<file path="src/rtl/counter_mmio_arbiter.sv">
// Round-robin arbiter sharing the timer/counter MMIO port between the core (r0) and debug (r1).
// Define COUNTER_MMIO_ARB_LOCK_EN to let a requester hold the port across read-modify-write.
module counter_mmio_arbiter #(
  parameter int MEM_ADDR_R = 63,
  parameter int MEM_DATA_R = 63
) (
  input  logic                g_clk,
  input  logic                g_resetn,
  input  logic                r0_req_i,
  input  logic                r0_wen_i,
  input  logic [MEM_ADDR_R:0] r0_addr_i,
  input  logic [MEM_DATA_R:0] r0_wdata_i,
  input  logic                r0_lock_i,
  output logic                r0_gnt_o,
  output logic                r0_rsp_o,
  output logic [MEM_DATA_R:0] r0_rdata_o,
  output logic                r0_error_o,
  input  logic                r1_req_i,
  input  logic                r1_wen_i,
  input  logic [MEM_ADDR_R:0] r1_addr_i,
  input  logic [MEM_DATA_R:0] r1_wdata_i,
  input  logic                r1_lock_i,
  output logic                r1_gnt_o,
  output logic                r1_rsp_o,
  output logic [MEM_DATA_R:0] r1_rdata_o,
  output logic                r1_error_o,
  output logic                mmio_req_o,
  output logic                mmio_wen_o,
  output logic [MEM_ADDR_R:0] mmio_addr_o,
  output logic [MEM_DATA_R:0] mmio_wdata_o,
  input  logic                mmio_gnt_i,
  input  logic [MEM_DATA_R:0] mmio_rdata_i,
  input  logic                mmio_error_i
);

  logic sel;
  logic req_any;
  logic accept;
  logic last_grant_q;
  logic rsp_owner_q;
  logic rsp_pend_q;
  logic lock0_hold;
  logic lock1_hold;

`ifdef COUNTER_MMIO_ARB_LOCK_EN
  typedef enum logic [1:0] {StArb, StLocked0, StLocked1} state_e;
  state_e state_q;

  // A lock lapses in the same cycle its owner drops rK_lock, so that cycle arbitrates normally.
  assign lock0_hold = (state_q == StLocked0) && r0_lock_i;
  assign lock1_hold = (state_q == StLocked1) && r1_lock_i;
`else
  logic unused_lock;
  assign unused_lock = r0_lock_i | r1_lock_i;
  assign lock0_hold  = 1'b0;
  assign lock1_hold  = 1'b0;
`endif

  always_comb begin
    sel     = 1'b0;
    req_any = 1'b0;
    if (lock0_hold) begin
      sel     = 1'b0;
      req_any = r0_req_i;
    end else if (lock1_hold) begin
      sel     = 1'b1;
      req_any = r1_req_i;
    end else begin
      req_any = r0_req_i | r1_req_i;
      if (r0_req_i && r1_req_i) begin
        sel = ~last_grant_q;
      end else begin
        sel = r1_req_i;
      end
    end
  end

  assign accept       = req_any & mmio_gnt_i;
  assign mmio_req_o   = req_any;
  assign mmio_wen_o   = req_any & (sel ? r1_wen_i : r0_wen_i);
  assign mmio_addr_o  = req_any ? (sel ? r1_addr_i : r0_addr_i) : '0;
  assign mmio_wdata_o = req_any ? (sel ? r1_wdata_i : r0_wdata_i) : '0;

  assign r0_gnt_o = accept & ~sel;
  assign r1_gnt_o = accept & sel;

  assign r0_rsp_o   = rsp_pend_q & ~rsp_owner_q;
  assign r1_rsp_o   = rsp_pend_q & rsp_owner_q;
  assign r0_rdata_o = {(MEM_DATA_R + 1){r0_rsp_o}} & mmio_rdata_i;
  assign r1_rdata_o = {(MEM_DATA_R + 1){r1_rsp_o}} & mmio_rdata_i;
  assign r0_error_o = r0_rsp_o & mmio_error_i;
  assign r1_error_o = r1_rsp_o & mmio_error_i;

  always_ff @(posedge g_clk) begin
    if (!g_resetn) begin
      last_grant_q <= 1'b1;
      rsp_owner_q  <= 1'b0;
      rsp_pend_q   <= 1'b0;
`ifdef COUNTER_MMIO_ARB_LOCK_EN
      state_q      <= StArb;
`endif
    end else begin
      rsp_pend_q <= accept;
      if (accept) begin
        last_grant_q <= sel;
        rsp_owner_q  <= sel;
      end
`ifdef COUNTER_MMIO_ARB_LOCK_EN
      if (lock0_hold || lock1_hold) begin
        state_q <= state_q;
      end else if (accept && (sel ? r1_lock_i : r0_lock_i)) begin
        state_q <= sel ? StLocked1 : StLocked0;
      end else begin
        state_q <= StArb;
      end
`endif
    end
  end

endmodule
</file>
<file path="config.mk">
export PLATFORM = asap7
export DESIGN_NAME = counter_mmio_arbiter
export DESIGN_NICKNAME = d
export VERILOG_FILES = /design/src/rtl/counter_mmio_arbiter.sv
export SDC_FILE = /design/constraint.sdc
export NUM_CORES = 1
export LEC_CHECK = 0
export ABC_AREA = 1
export BUFFER_PORTS_ARGS = -buffer_cell BUFx2_ASAP7_75t_R
export CAP_MARGIN = 10
export CORE_AREA = 1 1 19.5 19.7
export CORNER = WC
export CTS_BUF_LIST = BUFx8_ASAP7_75t_R
export CTS_CLUSTER_SIZE = 16
export DETAILED_ROUTE_END_ITERATION = 6
export DIE_AREA = 0 0 20.5 20.7
export HOLD_SLACK_MARGIN = 6.0
export PLACE_DENSITY = 0.62
export SYNTH_ARGS = -nofsm -noshare
export SYNTH_HDL_FRONTEND = slang
export SYNTH_SLANG_ARGS = --single-unit
</file>
<file path="constraint.sdc">
# times in ps, capacitances in fF
create_clock -name g_clk -period 370 [get_ports g_clk]
set_input_delay 37 -clock g_clk [delete_from_list [all_inputs] [get_ports g_clk]]
set_output_delay 37 -clock g_clk [all_outputs]
set_load 2 [all_outputs]
</file>
==> metrics.yaml, run 1 <==
tritoncts: "built"
async_reset_ff_share_pct: 0
worstSetupPathType: "flop to output port"
synth_comb_area_leader: "simple AND/OR/NAND/NOR gates"
timing_max_transition_violations_final: 0
io_pins: 594
worst_slew_pin_slew_ps: 135
dpl_wire_length_um: 2530
p_per_area_mw_per_mm2: 2690
syn_area_per_cell_um2: 0.108
area_growth_synth_to_finish_pct: 77.9
crit_slowest_cell: "DFFHQNx1"
worst_stage_delay_on_the_critical_path_ps: 77
layout_common_cells: "572 x BUFx2, 157 x NAND2x1, 130 x OAI21x1"
worstHoldPathType: "input pin to flop"
timing.critical_path.required_ps: 333
fin_util_pct: 34.2
num_cts_buffers: 3
synth.area.top_cells: "OAI21x1 23%, NAND2x1 23%, NAND2x2 20%"
dieWidth_um: 20.5
rsz_0062_raised_after_global_routing: "yes"
clk_transition_reported_paths_ps: 13
crit_chain: "INVx2 > AOI21x1 > BUFx6f > BUFx3 > BUFx12f > NAND2x1 > OAI21x1 > BUFx2"
drcViolationCount: 0
synthesis.yosys.warnings: 1
synth_compound_gate_area_share_pct: 23.8
violations: "setup timing"
route.detailed.wl_per_inst_um: 2.11
most_common_cell_after_layout_fill_and_taps_aside: "BUFx2"
core-area_um2: 339
start_kind: "flop"
synth-main-ff-cell: "DFFHQNx1"
floorplan.rows: 68
globalplace.congestion: 0.615
nNetsFinal: 1535
period_minus_slack_ps: 411
final-hold-violation-count: 0
seq_area_frac_synth_pct: 1.34
global_route_wire_length_before_repair_um: 4080
synth_simple_gate_area_share_pct: 61.0
critPathMaxFanout: 9
clock_sinks: 3
max_cap_viol_count: 0
total_leakage_power_uw: 1.65
grt_pass1_vias: 7796
dp_worst_setup_slack_ps: 5.51
avgViaCountPerCell: 5.89
starting_density_of_the_core_pct: 19.2
outcome: "finished, violations left"
htree_levels: 1
post_synth_inst_count: 603
drive_gt1_share_pct: 69.8
post_synth_instance_area_um2: 65.3
cts.hold.buffers_added: 0
drt_first_iter_violations: 103
place.port_buffers: 591
total_placed_instance_area_um2: 110
timing.fmax_ghz: 2.43
grt_usage_pct: 7.49
grt_remaining_overflow: 0
insertion_delay_ps: 57
worst_clock_skew_ps: 1.07
final_design_area_no_fill_um2: 116
routed-via-count: 7899
drt-pass1-iter-count: 3
ir_drop_v: 0.00102
setup-violations-final: 135
crit_arrival_ps: 374
net_count_after_synthesis: 933
timing.final.crit_share_pct: 111
clock-root-buffer: "BUFx8"
synth_top_cell_area_share_pct: 23.2
ant_nets: 0
die_area_um2: 424
clockBufferDepth: 2
floorplan.die.height_um: 20.7
post_synth_xor_area_fraction_pct: 0
maximum_number_of_pins_on_one_net_before_global_route_repair: 67
route.final.wire_length_um: 2830
num_antenna_cells: 0
crit_path_end_kind: "output port"
synth_seq_cells: 3
relSlewSlack_pct: 57.8
synth_adder_area_share_pct: 0
synthDistinctLibCells: 17
timing.setup.tns_ps: -3306
setup_slack_ps: -41.2
yosysTopAreaCell: "OAI21x1"
[area by class of cell]
class / instances / area [um^2]
Inverter: 6 / 0.306
Fill cell: 1646 / 223
Sequential cell: 3 / 0.889
Clock buffer: 3 / 0.525
Clock inverter: 1 / 0.0437
Timing Repair Buffer: 662 / 54.1
Tap cell: 136 / 3.97
Multi-Input combinational cell: 529 / 56.3
[synthesized netlist by cell type, types with 3 or more instances]
cell type / count
AND2x2: 65
AND3x1: 65
AOI21x1: 3
BUFx12f: 18
BUFx2: 28
BUFx3: 12
BUFx4f: 3
BUFx6f: 4
DFFHQNx1: 3
INVx1: 4
NAND2x1: 173
NAND2x2: 88
NOR2x1: 3
OAI21x1: 130
[registers in the layout (all words and copies together), names as in the netlist]
signal        flops
last_grant_q      1
rsp_owner_q       1
rsp_pend_q        1
[power breakdown]
part           leakage, uW  internal (uW)  total (uW)  switching (uW)
Sequential         0.00929           8.21        8.58           0.361
Combinational         1.63            135         277             140
Clock               0.0103           21.7        26.4            4.68
[cells by family (layout without fill, tap and decap cells)]
logic type,after synthesis,count (layout)
compound gates,133,133
buf+inv,71,672
simple gates,396,396
flops,3,3
[critical path, delay by kind of cell (launching register included)]
family / cells / cell delay (ps)
simple gates: 1 / 23
buf+inv: 5 / 167
compound gates: 2 / 40
flops: 1 / 77
[layer usage]
metal,wire [um],track usage [%]
M5,344,4.93
M3,1160,13.6
M7,0,0
M2,790,13.5
M4,527,5.26
M6,0,0
[final timing paths]
| kind | startpoint | end | slack, ps | cells after the start |
|---|---|---|---|---|
| setup / recovery | last_grant_q | mmio_addr_o[56] | -41 | 8 |
| hold / removal | g_resetn | rsp_owner_q | 28 | 3 |
| setup reg to reg | last_grant_q | rsp_owner_q | 78 | 7 |
| hold reg to reg | last_grant_q | last_grant_q | 127 | 4 |
[what timing repair did]
action                                  in CTS  in global routing
setup buffers                                6                  4
endpoints found under the setup margin     203                245
gates resized for setup                     57                 49
pin swaps                                    1                  0
cloned                                       5                  1
[per-stage QoR]
stage / std cells / power [uW] / hold slack [ps]
after floorplan: 603 / 156 / 51.8
after global placement: 1320 / 265 / 89.0
after detailed placement: 1320 / 266 / 89.1
after CTS: 1335 / 306 / 27.5
after global routing: 1340 / 325 / 32.0
final: 1340 / 312 / 28.2
(Power assumes the default switching activity.)
==> run 2: changes to the inputs <==
==> constraint.sdc (replaced) <==
# times in ps, capacitances in fF
create_clock -name g_clk -period 370 [get_ports g_clk]
set_input_delay 18.5 -clock g_clk [delete_from_list [all_inputs] [get_ports g_clk]]
set_output_delay 18.5 -clock g_clk [all_outputs]
set_load 2 [all_outputs]
==> metrics.yaml, run 2 (synthesis gave the netlist of run 1 again) <==
r2r_slack_ps: 89  # was 78 ps
clock_sinks: 3  # unchanged
grt_usage_pct: 7.73  # was 7.49%
floorplan.die.height_um: 20.7  # unchanged
path_common_cell: "BUFx12f"
worst_clock_skew_ps: 0.0211  # was 1.07 ps
max_cap_viol_count: 0  # unchanged
worst_r2r_startpoint: "last_grant_q"  # unchanged
starting_density_of_the_core_pct: 19.2  # unchanged
globalplace.congestion: 0.619  # was 0.615
setup_slack_ps: -24.2  # was -41.2 ps
global_route_wire_length_before_repair_um: 4200  # was 4080 um
outcome: "finished, violations left"  # unchanged
start_kind: "flop"  # unchanged
route.detailed.wl_per_inst_um: 2.25  # was 2.11 um
dpl_wire_length_um: 2530  # about the same
hold_path_startpoint: "mmio_gnt_i"  # was g_resetn
drcViolationCount: 0  # unchanged
multi_input_area_um2: 58.0  # was 56.3 um^2
crit_arrival_ps: 376  # was 374 ps
worstRegToRegCells: 6  # was 7
dieWidth_um: 20.5  # unchanged
biggestRegsByFlops: "last_grant_q: 1 flops, rsp_owner_q: 1 flops, rsp_pend_q: 1 flops"  # unchanged
avgViaCountPerCell: 6.00  # was 5.89
relSlewSlack_pct: 45.6  # was 57.8%
worstSetupPathType: "flop to output port"  # unchanged
report.power.total_uw: 334  # was 312 uW
crit_path_end_kind: "output port"  # unchanged
grt_remaining_overflow: 0  # unchanged
routed-via-count: 8023  # was 7,899
clock-root-buffer: "BUFx8"  # unchanged
r2r_end: "rsp_owner_q"  # unchanged
insertion_delay_ps: 58  # was 57 ps
worst_stage_delay_on_the_critical_path_ps: 77  # about the same
fillerInstances: 1630  # was 1,646
timing.critical_path.required_ps: 352  # was 333 ps
crit_chain: "INVx2 > AOI21x1 > BUFx6f > BUFx12f > BUFx12f > NAND2x1 > OAI21x1 > BUFx3"  # was INVx2 > AOI21x1 > BUFx6f > BUFx3 > BUFx12f > NAND2x1 > OAI21x1 > BUFx2
nNetsFinal: 1533  # was 1,535
critPathMaxFanout: 7  # was 9
drt_first_iter_violations: 55  # was 103
clockBufferDepth: 2  # unchanged
dp_worst_setup_slack_ps: 23.8  # was 5.51 ps
htree_levels: 1  # unchanged
core-area_um2: 339  # unchanged
violations: "setup timing"  # unchanged
ant_nets: 0  # unchanged
seqCellArea_um2: 0.889  # unchanged
final-hold-violation-count: 0  # unchanged
worst_slew_pin_slew_ps: 174  # was 135 ps
floorplan.rows: 68  # unchanged
timing.critical_path.to: "mmio_addr_o[45]"  # was mmio_addr_o[56]
p_per_area_mw_per_mm2: 2770  # was 2690 mW/mm^2
drt-pass1-iter-count: 4  # was 3
period_minus_slack_ps: 394  # was 411 ps
setup.worst_path.start: "last_grant_q"  # unchanged
io_pins: 594  # unchanged
timing.fmax_ghz: 2.54  # was 2.43 GHz
drive_gt1_share_pct: 72.2  # was 69.8%
grt_pass1_vias: 7891  # was 7,796
place.port_buffers: 591  # unchanged
total_leakage_power_uw: 1.77  # was 1.65 uW
most_common_cell_after_layout_fill_and_taps_aside: "BUFx2"  # unchanged
crit_slowest_cell: "DFFHQNx1"  # unchanged
num_cts_buffers: 3  # unchanged
timing_max_transition_violations_final: 0  # unchanged
area_growth_synth_to_finish_pct: 85.0  # was 77.9%
clk_transition_reported_paths_ps: 14  # was 13 ps
route.final.wire_length_um: 3010  # was 2830 um
tritoncts: "built"  # unchanged
setup-violations-final: 127  # was 135
worstHoldPathType: "input pin to flop"  # unchanged
ir_drop_v: 0.00124  # was 0.00102 V
timing.final.crit_share_pct: 107  # was 111%
maximum_number_of_pins_on_one_net_before_global_route_repair: 67  # unchanged
num_antenna_cells: 0  # unchanged
die_area_um2: 424  # unchanged
layout_common_cells: "499 x BUFx2, 134 x NAND2x2, 130 x OAI21x1"  # was 572 x BUFx2, 157 x NAND2x1, 130 x OAI21x1
rsz_0062_raised_after_global_routing: "yes"  # unchanged
[run 2: cell count changes in the layout (fill, tap and decap cells not counted), moves of 6 or more]
| cell | change |
|---|---|
| BUFx3 | +64 |
| NAND2x2 | +30 |
| BUFx6f | -15 |
| NAND2x1 | -30 |
| BUFx12f | +17 |
| BUFx2 | -73 |
| BUFx4f | +6 |
[run 2: critical path, delay by kind of cell (launching register included)]
kind	cells	cell delay [ps]
AND/OR/NAND/NOR	1	19
AO/OA/AOI/OAI	2	57
buffers and inverters	5	159
flip-flops	1	77
[run 2: layout make-up]
cell class | instances | area share [%]
Multi-Input combinational cell | 529 | 48.1
Inverter | 6 | 0.266
Sequential cell | 3 | 0.737
Timing Repair Buffer | 660 | 47.2
Tap cell | 136 | 3.28
Clock inverter | 1 | 0.0362
Clock buffer | 3 | 0.435
[run 2: metal layers]
metal	global-route usage [%]	up-vias	routed length [um]
M7	0	-	0
M6	0	0	0
M5	4.68	0	330
M4	5.52	336	540
M3	14.3	770	1300
M2	13.9	3784	843
M1	-	3133	-
[run 2: through the flow]
step | utilization [%] | TNS (ps) | hold slack (ps) | cells | area (um^2)
floorplan | - | 0 | 33.3 | 603 | 65.3
global placement | 31.7 | 0 | 72.0 | 1302 | 108
detailed placement | 31.7 | 0 | 72.6 | 1302 | 108
CTS | 33.5 | -1532 | 9.60 | 1321 | 114
global route | 35.6 | -3587 | 11.0 | 1338 | 121
finish | 35.6 | -1692 | 9.72 | 1338 | 121
[run 2: worst min path at each step]
stage | endpoint | slack [ps] | cells past startpoint
5_1_grt | last_grant_q | 11 | 3
4_1_cts | last_grant_q | 10 | 3
6_report | last_grant_q | 10 | 3
2_1_floorplan | last_grant_q | 33 | 2
3_5_place_dp | last_grant_q | 73 | 3
3_3_place_gp | last_grant_q | 72 | 3
[run 2: report_power, final]
group	internal [uW]	switching (uW)	leakage (uW)
clock network	21.8	5.08	0.0103
registers	8.20	0.385	0.00929
logic	149	148	1.75
total	179	153	1.77
[run 2: what timing repair did]
item                                    CTS  global route
cloned                                   11            13
setup buffers                             4             4
endpoints found under the setup margin  167           172
gates resized for setup                 115           150
pin swaps                                 0             5
hold buffers                              0             0
==> run 3: changes to the inputs <==
==> config.mk (replaced) <==
export PLATFORM = asap7
export DESIGN_NAME = counter_mmio_arbiter
export DESIGN_NICKNAME = d
export VERILOG_FILES = /design/src/rtl/counter_mmio_arbiter.sv
export SDC_FILE = /design/constraint.sdc
export NUM_CORES = 1
export LEC_CHECK = 0
export BUFFER_PORTS_ARGS = -buffer_cell BUFx2_ASAP7_75t_R
export CAP_MARGIN = 10
export CORE_AREA = 1 1 19.4 19.6
export CORNER = WC
export CTS_BUF_LIST = BUFx8_ASAP7_75t_R
export CTS_CLUSTER_SIZE = 16
export DETAILED_ROUTE_END_ITERATION = 6
export DIE_AREA = 0 0 20.4 20.6
export GPL_ROUTABILITY_DRIVEN = 0
export HOLD_SLACK_MARGIN = 6.0
export PLACE_DENSITY = 0.57
export SYNTH_ARGS = -nofsm -noshare
export SYNTH_HDL_FRONTEND = slang
export SYNTH_SLANG_ARGS = --single-unit
==> metrics.yaml, run 3 <==
total_leakage_power_uw: 1.35  # was 1.77 uW
clock-root-buffer: "BUFx8"  # unchanged
synth-main-ff-cell: "DFFHQNx1"  # unchanged
clk_transition_reported_paths_ps: 13  # was 14 ps
floorplan.rows: 68  # unchanged
hold_path_startpoint: "g_resetn"  # was mmio_gnt_i
r2r_slack_ps: 88  # was 89 ps
critPathMaxFanout: 20  # was 7
io_pins: 594  # unchanged
timing.setup.tns_ps: -641  # was -1692 ps
start_kind: "flop"  # unchanged
power.share.combinational_pct: 84.9  # was 89.4%
crit_path_end_kind: "output port"  # unchanged
nNetsFinal: 1246  # was 1,533
routed-via-count: 7105  # was 8,023
htree_levels: 1  # unchanged
final_design_area_no_fill_um2: 84.8  # was 121 um^2
globalRoutem2Util_pct: 12.6  # was 13.9%
hold_slack_ps: 21.2  # was 9.72 ps
setup-violations-final: 118  # was 127
grt_usage_pct: 7.02  # was 7.73%
route.detailed.wl_per_inst_um: 2.63  # was 2.25 um
worst_clock_skew_ps: 0.823  # was 0.0211 ps
clockBufferDepth: 2  # unchanged
drive_gt1_share_pct: 77.7  # was 72.2%
async_reset_ff_share_pct: 0  # unchanged
num_cts_buffers: 3  # unchanged
tritoncts: "built"  # unchanged
crit_slowest_cell: "DFFHQNx1"  # unchanged
core-area_um2: 337  # was 339 um^2
worstHoldPathType: "input pin to flop"  # unchanged
outcome: "finished, violations left"  # unchanged
worst_r2r_startpoint: "last_grant_q"  # unchanged
internal_power_uw: 143  # was 179 uW
worst_stage_delay_on_the_critical_path_ps: 86  # was 77 ps
insertion_delay_ps: 57  # was 58 ps
most_common_cell_after_layout_fill_and_taps_aside: "BUFx2"  # unchanged
synth_seq_cells: 3  # unchanged
dp_worst_setup_slack_ps: 17.1  # was 23.8 ps
total_placed_instance_area_um2: 78.5  # was 108 um^2
grt.m4_usage_pct: 4.74  # was 5.52%
avgViaCountPerCell: 6.76  # was 6.00
place.port_buffers: 591  # unchanged
ir_drop_v: 0.000737  # was 0.00124 V
maximum_number_of_pins_on_one_net_before_global_route_repair: 79  # was 67
p_per_area_mw_per_mm2: 2740  # was 2770 mW/mm^2
drt-pass1-iter-count: 4  # unchanged
drt_first_iter_violations: 194  # was 55
floorplan.die.height_um: 20.6  # was 20.7 um
seq_area_frac_synth_pct: 1.87  # was 1.34%
die_area_um2: 420  # was 424 um^2
yosysTopAreaCell: "AO32x1"  # was OAI21x1
post_synth_instance_area_um2: 46.7  # was 65.3 um^2
groute.layer.m3.usage_pct: 13.0  # was 14.3%
global_route_wire_length_before_repair_um: 3770  # was 4200 um
clock_sinks: 3  # unchanged
drcViolationCount: 0  # unchanged
crit_arrival_ps: 366  # was 376 ps
r2r_end: "last_grant_q"  # was rsp_owner_q
num_antenna_cells: 0  # unchanged
worst_slew_pin_slew_ps: 167  # was 174 ps
relSlewSlack_pct: 47.7  # was 45.6%
power_frac_seq_pct: 3.7  # was 2.6%
post_synth_inst_count: 473  # was 603
timing_max_transition_violations_final: 0  # unchanged
power.share.switching_pct: 38.0  # was 45.8%
pwr-share-clk_pct: 11.4  # was 8.0%
endpoint_of_the_worst_hold_path: "rsp_owner_q"  # was last_grant_q
route.final.wire_length_um: 2760  # was 3010 um
synthDistinctLibCells: 18  # was 17
timing.critical_path.required_ps: 352  # about the same
grt_pass1_vias: 6795  # was 7,891
synthesis.yosys.warnings: 1  # unchanged
synth.area.top_cells: "AO32x1 32%, BUFx3 21%, AND3x1 13%"  # was OAI21x1 23%, NAND2x1 23%, NAND2x2 20%
rsz_0062_raised_after_global_routing: "yes"  # unchanged
final-hold-violation-count: 0  # unchanged
dpl_wire_length_um: 2220  # was 2530 um
ant_nets: 0  # unchanged
worstSetupPathType: "flop to output port"  # unchanged
setup_slack_ps: -14.7  # was -24.2 ps
starting_density_of_the_core_pct: 13.9  # was 19.2%
max_cap_viol_count: 0  # unchanged
timing.fmax_ghz: 2.60  # was 2.54 GHz
fillerInstances: 1521  # was 1,630
min_delay_path_depth: 3  # unchanged
net_count_after_synthesis: 803  # was 933
p_sw_uw: 88.3  # was 153 uW
post_synth_most_frequent_cells: "129 x AO32x1, 110 x BUFx3, 71 x BUFx2"  # was 173 x NAND2x1, 130 x OAI21x1, 88 x NAND2x2
global_route.peak_usage_layer: "M3"  # unchanged
synth_top_cell_area_share_pct: 32.2  # was 23.2%
area_growth_synth_to_finish_pct: 81.5  # was 85.0%
dieWidth_um: 20.4  # was 20.5 um
grt_remaining_overflow: 0  # unchanged
biggestRegsByFlops: "last_grant_q: 1 flops, rsp_owner_q: 1 flops, rsp_pend_q: 1 flops"  # unchanged
layout_common_cells: "486 x BUFx2, 129 x AO32x1, 118 x BUFx3"  # was 499 x BUFx2, 134 x NAND2x2, 130 x OAI21x1
syn_area_per_cell_um2: 0.0988  # was 0.108 um^2
period_minus_slack_ps: 385  # was 394 ps
yosysMostFrequentCell: "AO32x1"  # was NAND2x1
crit_chain: "BUFx3 > NAND2x2 > BUFx12f > BUFx12f > AO32x1 > BUFx3"  # was INVx2 > AOI21x1 > BUFx6f > BUFx12f > BUFx12f > NAND2x1 > OAI21x1 > BUFx3
violations: "setup timing"  # unchanged
worstRegToRegCells: 5  # was 6
timing.final.crit_share_pct: 104  # was 107%
-- run 3: changes by cell type after synthesis, sizes merged, moves of 2 or more --
cell / delta
INV: -2
NAND2: -260
AOI21: -2
OA211: +2
NOR2: -3
BUF: +130
AND3: +2
AO32: +129
OAI21: -130
OA21: +2
-- run 3: layout make-up --
| cell class | instances | area [um^2] | area share, % |
|---|---|---|---|
| repair buffers | 633 | 51.6 | 60.8 |
| multi-input cells | 271 | 27.6 | 32.6 |
| well taps | 136 | 3.97 | 4.67 |
| flip-flops and latches | 3 | 0.889 | 1.05 |
| clock buffers | 3 | 0.525 | 0.619 |
| inverters | 4 | 0.204 | 0.241 |
| clock inverters | 1 | 0.0437 | 0.0516 |
-- run 3: worst max path at each step --
stage / startpoint / end / slack (ps) / depth (start not counted)
2_1_floorplan: last_grant_q / mmio_wdata_o[53] / 57 / 5
3_3_place_gp: last_grant_q / mmio_wdata_o[49] / 17 / 4
3_5_place_dp: last_grant_q / mmio_wdata_o[49] / 17 / 4
4_1_cts: last_grant_q / mmio_addr_o[42] / -24 / 5
5_1_grt: last_grant_q / mmio_wdata_o[45] / -26 / 6
6_report: last_grant_q / mmio_addr_o[44] / -15 / 6
-- run 3: through the flow --
step	std cells	utilization (%)	power [uW]
after floorplan	473	-	134
after global placement	1030	23.3	182
after detailed placement	1030	23.3	182
after CTS	1045	24.6	227
after global routing	1051	25.2	241
final	1051	25.2	232
-- run 3: cell families after synthesis --
kind of cell           count (synthesis)  synth area share [%]
and+or+nand+nor                      136                  25.5
DFF                                    3                  1.87
buffers and inverters                199                  39.1
AOI/OAI and AO/OA                    135                  33.6
-- run 3: critical path, delay by kind of cell (launching register included) --
kind	cells	cell delay, ps
AO/OA/AOI/OAI	1	42
buffers and inverters	4	144
flip-flops	1	86
AND/OR/NAND/NOR	1	27
-- run 3: metal layers --
layer / vias up / wire length [um]
M1: 2565 / -
M5: 0 / 295
M2: 3355 / 780
M7: - / 0
M4: 299 / 536
M3: 886 / 1150
M6: 0 / 0
-- run 3: what timing repair did --
| action | in CTS | in global routing |
|---|---|---|
| pin swaps | 9 | 7 |
| endpoints found under the hold margin | 2 | 0 |
| gates resized for setup | 134 | 28 |
| setup endpoints to repair | 129 | 151 |
| hold buffers | 2 | 0 |
| cloned | 5 | 4 |
| setup buffers | 4 | 3 |
-- run 3: power by group through the flow --
stage | Combinational (uW) | Sequential (uW) | Clock [uW]
after global placement | 173 | 8.78 | 0
final | 197 | 8.57 | 26.5
after detailed placement | 173 | 8.79 | 0
after CTS | 192 | 8.66 | 26.6
after floorplan | 125 | 8.74 | 0
after global routing | 205 | 8.61 | 27.6
